### src/rtl/mem_access_stage.sv
// mem_access_stage: MEM-stage data-memory access controller.
//
// It takes the EX/MEM load/store controls and runs a request/ready handshake
// with a variable-latency data memory. It stalls the pipeline while an access
// is outstanding, and it presents the registered load result on mem_mo for
// MEM/WB to capture in DONE. A timeout counter bounds every access.
//
// Optional feature: define MEM_MISALIGN_TRAP_EN to trap accesses whose byte
// address is not word aligned. Such an access goes IDLE->DONE with mem_err=1
// and issues no request. Without the macro, address bits [1:0] are ignored.
module mem_access_stage #(
  parameter int ADDR_W         = 30,
  parameter int TIMEOUT_CYCLES = 16
) (
  input  logic              clk,
  input  logic              clrn,
  input  logic [31:0]       mem_Alu_Result,
  input  logic [31:0]       mem_di,
  input  logic              mem_m2reg,
  input  logic              mem_wmem,
  output logic              mem_stall,
  output logic [31:0]       mem_mo,
  output logic              mem_err,
  output logic              dm_req,
  output logic              dm_we,
  output logic [ADDR_W-1:0] dm_addr,
  output logic [31:0]       dm_wdata,
  input  logic              dm_ready,
  input  logic [31:0]       dm_rdata
);

  typedef enum logic [1:0] {
    S_IDLE,
    S_WAIT,
    S_DONE
  } state_t;

  // The counter only needs to reach TIMEOUT_CYCLES-1.
  localparam int CNT_W = (TIMEOUT_CYCLES > 1) ? $clog2(TIMEOUT_CYCLES) : 1;
  localparam logic [CNT_W-1:0] CNT_LAST =
    (TIMEOUT_CYCLES > 0) ? CNT_W'(TIMEOUT_CYCLES - 1) : '0;

  state_t           state;
  logic [CNT_W-1:0] wait_cnt;
  logic             access;
  logic             misaligned;
  logic             timeout_hit;

  // Low address bits matter only when the misalignment trap is built in.
  wire unused_addr_lsbs = ^mem_Alu_Result[1:0];

  // Request decode, misalignment detect and timeout detect.
  always_comb begin
    // NOTE: every signal written here gets a default first, so no path can
    // leave it unassigned and infer a latch.
    access      = mem_m2reg | mem_wmem;
    misaligned  = 1'b0;
    timeout_hit = 1'b0;
`ifdef MEM_MISALIGN_TRAP_EN
    misaligned  = (mem_Alu_Result[1:0] != 2'b00);
`endif
    if (TIMEOUT_CYCLES != 0) begin
      timeout_hit = (wait_cnt == CNT_LAST);
    end
  end

  // Freeze upstream stages while an access is detected or outstanding.
  always_comb begin
    mem_stall = 1'b0;
    case (state)
      S_IDLE:  mem_stall = access;
      S_WAIT:  mem_stall = 1'b1;
      default: mem_stall = 1'b0;
    endcase
  end

  // Handshake FSM with registered memory-side and pipeline-side outputs.
  always_ff @(posedge clk) begin
    // NOTE: sequential state uses non-blocking assignments only, so every
    // register samples the values from before this edge.
    if (!clrn) begin
      state    <= S_IDLE;
      wait_cnt <= '0;
      dm_req   <= 1'b0;
      dm_we    <= 1'b0;
      dm_addr  <= '0;
      dm_wdata <= '0;
      mem_mo   <= '0;
      mem_err  <= 1'b0;
    end else begin
      case (state)
        S_IDLE: begin
          if (access && misaligned) begin
            // Trap: no request reaches memory, and the error reports in DONE.
            mem_mo  <= '0;
            mem_err <= 1'b1;
            state   <= S_DONE;
          end else if (access) begin
            // A simultaneous load and store is treated as a store.
            dm_addr  <= mem_Alu_Result[ADDR_W+1:2];
            dm_wdata <= mem_di;
            dm_we    <= mem_wmem;
            dm_req   <= 1'b1;
            wait_cnt <= '0;
            state    <= S_WAIT;
          end
        end

        S_WAIT: begin
          // Completion wins over a timeout that falls in the same cycle.
          if (dm_ready) begin
            dm_req <= 1'b0;
            dm_we  <= 1'b0;
            mem_mo <= dm_we ? 32'h0 : dm_rdata;
            state  <= S_DONE;
          end else if (timeout_hit) begin
            dm_req  <= 1'b0;
            dm_we   <= 1'b0;
            mem_mo  <= '0;
            mem_err <= 1'b1;
            state   <= S_DONE;
          end else begin
            wait_cnt <= wait_cnt + 1'b1;
          end
        end

        S_DONE: begin
          // MEM/WB captures mem_mo on this edge. The next instruction is
          // evaluated in IDLE.
          mem_err <= 1'b0;
          state   <= S_IDLE;
        end

        default: begin
          state <= S_IDLE;
        end
      endcase
    end
  end

endmodule

### config.mk
export PLATFORM = asap7
export DESIGN_NAME = mem_access_stage
export DESIGN_NICKNAME = d
export VERILOG_FILES = /design/src/rtl/mem_access_stage.sv
export SDC_FILE = /design/constraint.sdc
export NUM_CORES = 1
export LEC_CHECK = 0
export BUFFER_PORTS_ARGS = -buffer_cell BUFx3_ASAP7_75t_R
export CAP_MARGIN = 20
export CORE_MARGIN = 0.5
export CORE_UTILIZATION = 54
export CORNER = WC
export DETAILED_ROUTE_END_ITERATION = 8
export PLACE_DENSITY = 0.86
export SLEW_MARGIN = 5
export SYNTH_ARGS = -nofsm -noshare
export SYNTH_HDL_FRONTEND = slang
export SYNTH_SLANG_ARGS = --single-unit
### constraint.sdc
# times in ps, capacitances in fF
create_clock -name clk -period 705 [get_ports clk]
set_clock_uncertainty 15 [all_clocks]
set_input_delay 211.5 -clock clk [delete_from_list [all_inputs] [get_ports clk]]
set_output_delay 211.5 -clock clk [all_outputs]
set_load 0.5 [all_outputs]
# Word-level counts from Yosys, hierarchy flattened

Index checks and enable logic that the tools add are counted.

Flip-flop bits (word level): 103
Latch bits: 0
Bits in writable memories: 0
Bits in read-only memories: 0
Input bits: 101
Output and inout port bits: 98
Word-level logic and storage cells: 49
Memories kept: 0

$add $sub $neg: 1
Multiply operators: 0
Div/mod/pow operators: 0
$lt $le $gt $ge: 0
Equal/unequal tests: 8
Shifts and indexed selects: 0
Mux-type cells: 21
Bitwise logic cells: 1
Reductions and logical operators: 10

Operators by type and width:

| cell                  | count |
|---|---|
| $mux W32              | 3 |
| $mux W4               | 3 |
| $ne A2 B2 Y1 const B  | 4 |
| $pmux W1 S2           | 4 |
| $pmux W4 S2           | 1 |
| $mux W1               | 6 |
| $mux W2               | 3 |
| $reduce_and A2 Y1     | 3 |
| $reduce_and A3 Y1     | 2 |
| $reduce_bool A2 Y1    | 3 |
| $add A4 B1 Y4 const B | 1 |
| $eq A4 B4 Y1 const B  | 1 |
| $pmux W2 S2           | 1 |
| $reduce_and A4 Y1     | 1 |
| $ne A3 B3 Y1 const B  | 1 |
| $eq A2 B1 Y1 const B  | 1 |
| $eq A2 B2 Y1 const B  | 1 |
| $logic_not A2 Y1      | 1 |
| $or A1 B1 Y1          | 1 |

# Depth between registers and ports, before layout

Gate-level depths: netlist (run 1).

Depth after elaboration: 4
Gate-level depth with buffers: 6
Mapped depth without buffers: 4

# Worst setup path before layout (run 1)

Ideal clock, no wire load.

Path type: input to output
From: input mem_m2reg
To: output mem_stall
Data arrival time: 312.4 ps
Required time: 478.5 ps
Slack: 166.2 ps
Stages on the path: 3
Buffers on the path: 1
Cells stage by stage: OR2x2 OA21x2 BUFx2

Cells in the longest elaborated chain, start to end: 2

Ends and longest elaborated chain:

| element            | line | RTL |
|---|---|---|
| start: declaration | 19   | `input logic mem_m2reg,` |
| $or A1 B1 Y1       | 56   | `access = mem_m2reg \| mem_wmem;` |
| $pmux W1 S2        | 70   | `case (state)` |
| end: declaration   | 21   | `output logic mem_stall,` |

No other way between the ends.

# Final worst setup path (run 1)

From: input mem_wmem
To: output mem_stall

Cells in the longest elaborated chain, start to end: 2

Ends and longest elaborated chain:

| element            | line | RTL |
|---|---|---|
| start: declaration | 20   | `input logic mem_wmem,` |
| $or A1 B1 Y1       | 56   |  |
| $pmux W1 S2        | 70   |  |

No other way between the ends.

==> flow_summary.toml, run 1 <==
[cells_and_area]
final_core_util = 0.665
layout-drive-gt1-share = 0.574
n_antenna_cell = 0
regArea_um2 = 30.0
areaGrowthSynthToFinish_pct = 21.6
nNetsFinal = 776
multi_input_area_um2 = 24.9
num-fill-cells = 625

[clocking]
cts_tree = "built"
htreeDepth = 3
clock-sinks = 103
cts.repair.resized = 0
cts-root-buf = "BUFx4"
clk_latency_ps = 98
cts_made_buffers = 9
cts_setup_buffers = 0
cts_buffer_depth = 2
clk_pin_slew_worst_paths_ps = 46
ctsHoldBuffers = 0

[timing]
worst_pin_slew_ps = 213
hold_violations = 0
finalCriticalPeriod_ps = 570
final.setup.worst_slack_ps = 135
finalCritPeriodShare = 0.809
slew_headroom = 0.335
tns_ps = 0
rsz0062_at_grt = "false"
maxSlewViolCount = 0
fmax_ghz = 1.75
setup_viol = 0

[synth]
ys_types = 23
synthTopCellsByCount = "INVx1 (104), DFFHQNx1 (103), BUFx2 (93), OR2x2 (65), OA211x2 (64)"
synthFlopType = "DFFHQNx1"
synth_top_cell_by_area = "DFFHQNx1"
netlist_area_um2 = 67.0
synth_top_cell_area_share = 0.448
avgSynthCellArea_um2 = 0.119
async_flop_share = 0
post-synth-top-count-cell = "INVx1"
synth_fp_nets = 662
synth_seq_cells = 103
synth.yosys.warnings = 1
syn_inst = 561
ys_seq_area_frac = 0.448
synth_area_leaders = "DFFHQNx1 (45%), OA211x2 (11%), BUFx2 (10%)"

[placed_design]
pre_cts_slack_ps = 132
io_buffer_count = 196
dp_hpwl_um = 916
gp_congestion = 0.540

[power_and_ir_drop]
power_density_mw_per_mm2 = 3680
ir_drop_mv = 2.69
leakagePower_nw = 1140

[route]
drc_errors = 0
post_drt_wl_per_cell_um = 1.68
dr_wl_m3_um = 549
postRouteAntennaNets = 0
vias = 4767
routed_wl_um = 1280
route.m4.wl_um = 197
m2_length_um = 473
routed_via_density = 6.26
dr.pass1.iters = 3
initialDrtViolationCount = 124

[grt]
m2_usage = 0.238
gr-max-usage-layer = "M2"
grt_usage = 0.105
first_global_vias = 4635
grt_pass1_wl_um = 2060
grt_use_m4 = 0.0611
grt_start_max_net_pins = 63
use_m3 = 0.186
grt_overflow = 0

[floorplanning]
initial_core_util = 0.547
row_count = 41
dieArea_um2 = 147
ios = 199
die_x_um = 12.1
core-area_um2 = 123
die_y_um = 12.1

[setup_path]
end_kind = "output pin"
reg2reg_to = "dm_req"
rrSetupSlack_ps = 224
critical_path.startpoint_type = "input pin"
r2r-start = "wait_cnt[2]"
critical_path_class = "input pin to output pin"
crit_fanout = 3
required_ps = 479
reg2reg_depth = 4
worstPathArrival_ps = 344

[job]
maxCapViolCount = 0

[min_path]
min_to = "wait_cnt[3]"
hp-start = "wait_cnt[3]"
min_path_type = "flip-flop to flip-flop"
whs_path_depth = 1

[outcome]
status = "finished, final reports clean"
[layout make-up]
| type | count | area share |
|---|---|---|
| Clock buffer | 11 | 0.0152 |
| Multi-Input combinational cell | 256 | 0.306 |
| Timing Repair Buffer | 201 | 0.217 |
| Clock inverter | 5 | 0.00823 |
| Tap cell | 82 | 0.0294 |
| Inverter | 104 | 0.0558 |
| Sequential cell | 103 | 0.369 |
[metal layers]
metal,vias up,part of all wire
M5,0,0.045
M6,0,0
M7,-,0
M3,351,0.43
M1,1942,-
M2,2383,0.37
M4,91,0.15
[how the worst max path moves through the flow]
stage,from,to,slack (ps),cells past startpoint
2_1_floorplan,mem_m2reg,mem_stall,166,3
3_3_place_gp,mem_wmem,mem_stall,137,4
3_5_place_dp,clrn,wait_cnt[2],132,4
4_1_cts,mem_wmem,mem_stall,135,4
5_1_grt,mem_wmem,mem_stall,133,4
6_report,mem_wmem,mem_stall,135,4
[sequential cells by signal, summed over array words and instances (netlist names)]
name / cells
state: 2
mem_mo: 32
wait_cnt: 4
dm_req: 1
dm_we: 1
mem_err: 1
dm_addr: 30
dm_wdata: 32
[kinds of logic after synthesis]
group           share of synthesized area
simple gates                        0.203
flops                               0.448
buf+inv                             0.180
compound gates                      0.169
[metrics by stage]
| step | cell area [µm²] | hold WS (ps) | cells | total power [mW] |
|---|---|---|---|---|
| global placement | 79.5 | 63.1 | 746 | 0.230 |
| floorplan | 67.0 | 59.7 | 561 | 0.214 |
| CTS | 81.5 | 64.8 | 762 | 0.301 |
| finish | 81.5 | 65.4 | 762 | 0.300 |
| global route | 81.5 | 68.0 | 762 | 0.309 |
| detailed placement | 79.5 | 63.3 | 746 | 0.231 |
[worst max-delay path, stage by stage]
cell    delay (ps)
BUFx3           24
OR2x2           37
OA21x2          41
BUFx3           29
[placed cells by master, fill, tap and decap left out, types with 3 or more instances in the layout]
cell type / n
OR2x2: 65
BUFx4: 9
AND3x1: 33
AO21x1: 33
OR3x1: 3
OA21x2: 3
AOI21x1: 3
BUFx3: 198
DFFHQNx1: 103
INVx1: 104
AND2x2: 36
OA211x2: 64
[report_power, final]
group / switching, mW / total, mW / internal [mW]
combinational: 0.0271 / 0.0721 / 0.0442
clock: 0.0461 / 0.0743 / 0.0281
sequential: 0.00328 / 0.153 / 0.150
Note: power is estimated with default switching activity, not from simulation.
==> run 2: changes to the inputs <==
- ABC_AREA: unset -> 1
- CORE_UTILIZATION: 54 -> 51
- PLACE_DENSITY: 0.86 -> 0.82
- clock period: 705 -> 560 ps (I/O delays scaled with it)
==> run 2 against run 1 <==
Against the previous run:
- area after synthesis is 1.9% higher
- die area is 7.2% higher
- combinational power is 57% higher
- critical path depth is 1 lower
- worst setup slack worse by 100 ps
- routed wire length is 8.5% higher
- final cell count is 6.4% higher
- flip-flop and latch count stayed put
- synthesized cell count is 3.0% lower
- clock power is 53% higher
- via count is 8.9% higher
==> flow_summary.toml, run 2 <==
[route]
dr.pass1.iters = 3
postRouteAntennaNets = 0
routed_wl_um = 1390
routed_via_density = 6.40
vias = 5192
post_drt_wl_per_cell_um = 1.71
drc_errors = 0
initialDrtViolationCount = 63

[timing]
tns_ps = 0
rsz0062_at_grt = "false"
slew_headroom = 0.220
setup_viol = 0
fmax_ghz = 1.89
maxSlewViolCount = 0
final.setup.worst_slack_ps = 30.4
finalCriticalPeriod_ps = 530
finalCritPeriodShare = 0.946
worst_pin_slew_ps = 250
hold_violations = 0

[clocking]
cts_setup_buffers = 0
cts_tree = "built"
cts.repair.resized = 0
cts-root-buf = "BUFx4"
htreeDepth = 3
clock-sinks = 103
cts_buffer_depth = 2
clk_latency_ps = 96
clk_pin_slew_worst_paths_ps = 44
cts_made_buffers = 9
ctsHoldBuffers = 0

[floorplanning]
dieArea_um2 = 158
core-area_um2 = 130
ios = 199
initial_core_util = 0.523
die_x_um = 12.6
die_y_um = 12.6
row_count = 42

[placed_design]
dp_hpwl_um = 1020
dp_cells = 795
gp_congestion = 0.570
io_buffer_count = 196
pre_cts_slack_ps = 78.2

[cells_and_area]
nNetsFinal = 823
stdcell_count = 811
n_antenna_cell = 0
layout-drive-gt1-share = 0.497
multi_input_area_um2 = 28.2
layout_commonest_cell = "BUFx3"
final_cell_mix = "BUFx3 (201), INVx1 (133), OA21x2 (125), DFFHQNx1 (103), AOI21x1 (41)"
top_regs = "dm_wdata: 32 flops, mem_mo: 32 flops, dm_addr: 30 flops"
num-fill-cells = 687
regArea_um2 = 30.0
areaGrowthSynthToFinish_pct = 28.1

[setup_path]
critical_path_class = "flip-flop to output pin"
worstPathArrival_ps = 347
cp_cell_sequence = "INVx1 > AOI21x1 > BUFx3"
critical_path.startpoint_type = "flip-flop"
end_kind = "output pin"
required_ps = 377
crit_slowest_cell = "DFFHQNx1"
slowest_delay_ps = 130
rrSetupSlack_ps = 118
crit_fanout = 6

[min_path]
min_path_type = "flip-flop to flip-flop"

[synth]
netlist_area_um2 = 68.2
synth_fp_nets = 645
avgSynthCellArea_um2 = 0.125
synthTopCellsByCount = "INVx1 (134), OA21x2 (125), DFFHQNx1 (103), AOI21x1 (41), OAI21x1 (35)"
synth.yosys.warnings = 1
synth_seq_cells = 103
post-synth-top-count-cell = "INVx1"
async_flop_share = 0
synthFlopType = "DFFHQNx1"
synth_top_cell_by_area = "DFFHQNx1"
ys_types = 22
syn_inst = 544
synth_area_leaders = "DFFHQNx1 (44%), OA21x2 (19%), INVx1 (8.6%)"
ys_seq_area_frac = 0.440
synth_top_cell_area_share = 0.440

[job]
maxCapViolCount = 0

[grt]
use_m3 = 0.187
m2_usage = 0.259
first_global_vias = 5036
grt_overflow = 0
grt_usage = 0.108
grt_pass1_wl_um = 2290
grt_use_m4 = 0.0470
gr-max-usage-layer = "M2"
grt_start_max_net_pins = 48

[outcome]
status = "finished, final reports clean"

[power_and_ir_drop]
power_density_mw_per_mm2 = 4880
ir_drop_mv = 2.13
leakagePower_nw = 1170
==> run 2: where the power goes <==
group | total [mW] | internal [mW] | switching, mW | leakage [nW]
clock | 0.114 | 0.0586 | 0.0555 | 42.2
combinational | 0.113 | 0.0619 | 0.0506 | 846
sequential | 0.199 | 0.193 | 0.00508 | 283
total | 0.426 | 0.314 | 0.111 | 1170
==> run 2: final timing paths <==
| check | from | to | cells after the start |
|---|---|---|---|
| setup reg to reg | state[0] | mem_mo[0] | 5 |
| setup / recovery | state[1] | mem_stall | 3 |
| hold / removal | mem_mo[30] | mem_mo[30] | 3 |
| hold reg to reg | mem_mo[30] | mem_mo[30] | 3 |
==> run 2: stage by stage <==
stage	instance area [µm²]	total power, mW	util	hold WS, ps
finish	87.4	0.426	0.670	78.4
global route	87.4	0.439	0.670	74.3
CTS	87.4	0.429	0.670	78.5
detailed placement	85.1	0.320	0.652	75.9
global placement	85.1	0.318	0.652	77.9
floorplan	68.2	0.282	-	74.1
==> run 2: metal layers <==
layer | wire [µm] | up-vias
M1 | - | 2088
M2 | 567 | 2662
M3 | 590 | 345
M4 | 163 | 97
M5 | 64 | 0
M6 | 0 | 0
M7 | 0 | -
==> run 2: cell families after synthesis <==
logic type	after synthesis	synth area share
simple gates	60	0.0915
compound gates	204	0.322
buf+inv	177	0.146
flops	103	0.440
==> run 2: cell type report <==
type / instances / share of cell area
clock inverter: 2 / 0.00200
tap: 84 / 0.0280
timing repair buffer: 208 / 0.210
multi-input combinational: 264 / 0.323
sequential: 103 / 0.344
clock buffer: 14 / 0.0240
inverter: 136 / 0.0689
==> run 2: critical path: cells and delay by family (launching register included) <==
family	cells	cell delay [ps]
flip-flops	1	130
AO/OA/AOI/OAI	1	38
buffers and inverters	2	83
==> run 3: changes to the inputs <==
- CORE_UTILIZATION: 51 -> 45
- PLACE_DENSITY: 0.82 -> 0.74
- clock period: 560 -> 630 ps (I/O delays scaled with it)
==> run 3 against run 2 <==
Against the previous run:
- sequential share of layout area decreased by 0.19 points
- critical path depth unchanged
- combinational power is 12% lower
- register-to-register slack better by 55 ps
- highest routed layer unchanged
- count of clock-buffer cells in the layout shrank 2
- flip-flop and latch count did not move
- critical path type unchanged
==> flow_summary.toml, run 3 (synthesis gave the netlist of run 2 again) <==
[setup_path]
critPathBufInv = 2
required_ps = 426
crit_slowest_cell = "DFFHQNx1"
crit_fanout = 6
cp_cell_sequence = "INVx1 > AOI21x1 > BUFx3"
critical_path.startpoint_type = "flip-flop"
cpLargestDelayFamily = "flip-flops"
worstPathArrival_ps = 349
end_kind = "output pin"
slowest_delay_ps = 132
critical_path_class = "flip-flop to output pin"

[floorplanning]
ios = 199
row_count = 45
initial_core_util = 0.458
die_x_um = 13.3
dieArea_um2 = 177
die_y_um = 13.3
core-area_um2 = 149

[placed_design]
pre_cts_slack_ps = 89.6
dp_cells = 800
dp_hpwl_um = 1020
place_area_um2 = 85.1
gp_congestion = 0.567
io_buffer_count = 196

[grt]
first_global_vias = 5116
grt_pass1_wl_um = 2270
grt_start_max_net_pins = 53
grt_usage = 0.0976
grt_overflow = 0

[route]
drc_errors = 0
dr.pass1.iters = 4
post_drt_wl_per_cell_um = 1.73
initialDrtViolationCount = 50
routed_via_density = 6.42
postRouteAntennaNets = 0
vias = 5229
routed_wl_um = 1410

[clocking]
htreeDepth = 3
clk_latency_ps = 96
clock-sinks = 103
clk_pin_slew_worst_paths_ps = 46
cts_buffer_depth = 2
ctsHoldBuffers = 0
cts-root-buf = "BUFx4"
cts_setup_buffers = 0
cts_made_buffers = 9
cts_tree = "built"
cts.repair.resized = 0

[timing]
worst_pin_slew_ps = 253
final.setup.worst_slack_ps = 77.1
slew_headroom = 0.210
fmax_ghz = 1.81
hold_violations = 0
setup_viol = 0
hold_ws_ps = 78.9
tns_ps = 0
finalCritPeriodShare = 0.878
finalCriticalPeriod_ps = 553
rsz0062_at_grt = "false"
maxSlewViolCount = 0

[power_and_ir_drop]
leakagePower_nw = 1180
ir_drop_mv = 1.23
power_density_mw_per_mm2 = 4430
total_power_mw = 0.389

[cells_and_area]
stdcell_count = 815
top_regs = "dm_wdata: 32 flops, mem_mo: 32 flops, dm_addr: 30 flops"
layout-drive-gt1-share = 0.495
areaGrowthSynthToFinish_pct = 28.8
design_area_um2 = 87.9
n_antenna_cell = 0
nNetsFinal = 822
final_core_util = 0.590
layout_commonest_cell = "BUFx3"
final_cell_mix = "BUFx3 (199), INVx1 (133), OA21x2 (125), DFFHQNx1 (103), AOI21x1 (41)"

[min_path]
min_path_type = "flip-flop to flip-flop"

[outcome]
status = "finished, final reports clean"

[job]
maxCapViolCount = 0
-- run 3: cell count changes in the layout (fill, tap and decap cells not counted) --
| cell | change |
|---|---|
| BUFx3 | -2 |
| BUFx4f | -2 |
| BUFx24 | +1 |
| BUFx5 | +1 |
| BUFx6f | -1 |
| CKINVDCx5p33 | +1 |
-- run 3: area by class of cell --
type	instances	area [µm²]
timing repair buffer	207	18.3
inverter	136	6.02
clock buffer	12	2.23
sequential	103	30.0
multi-input combinational	264	28.2
tap	90	2.62
clock inverter	3	0.496
fill	785	61.1
-- run 3: worst paths after layout --
| path | start | cells after the start | slack (ps) | end |
|---|---|---|---|---|
| setup / recovery | state[1] | 3 | 77 | mem_stall |
| hold / removal | mem_mo[21] | 3 | 79 | mem_mo[21] |
| setup reg to reg | state[0] | 5 | 173 | mem_mo[27] |
| hold reg to reg | mem_mo[21] | 3 | 79 | mem_mo[21] |
-- run 3: tightest hold or removal path, delay by kind of cell (launching register included) --
| kind | cells | cell delay, ps |
|---|---|---|
| buffers and inverters | 1 | 18 |
| AO/OA/AOI/OAI | 2 | 25 |
| flip-flops | 1 | 78 |
-- run 3: routing by layer --
layer | track usage | routed length (µm) | share of wire | up-vias
M1 | - | - | - | 2085
M2 | 0.231 | 571 | 0.41 | 2691
M3 | 0.169 | 585 | 0.42 | 369
M4 | 0.0480 | 188 | 0.13 | 84
M5 | 0.0356 | 63 | 0.045 | 0
M6 | 0 | 0 | 0 | 0
M7 | 0 | 0 | 0 | -
-- run 3: where the power goes --
| group | internal [mW] | total, mW | switching (mW) |
|---|---|---|---|
| Combinational | 0.0545 | 0.100 | 0.0450 |
| Clock | 0.0599 | 0.112 | 0.0519 |
| Sequential | 0.172 | 0.177 | 0.00452 |
| Total | 0.286 | 0.389 | 0.101 |
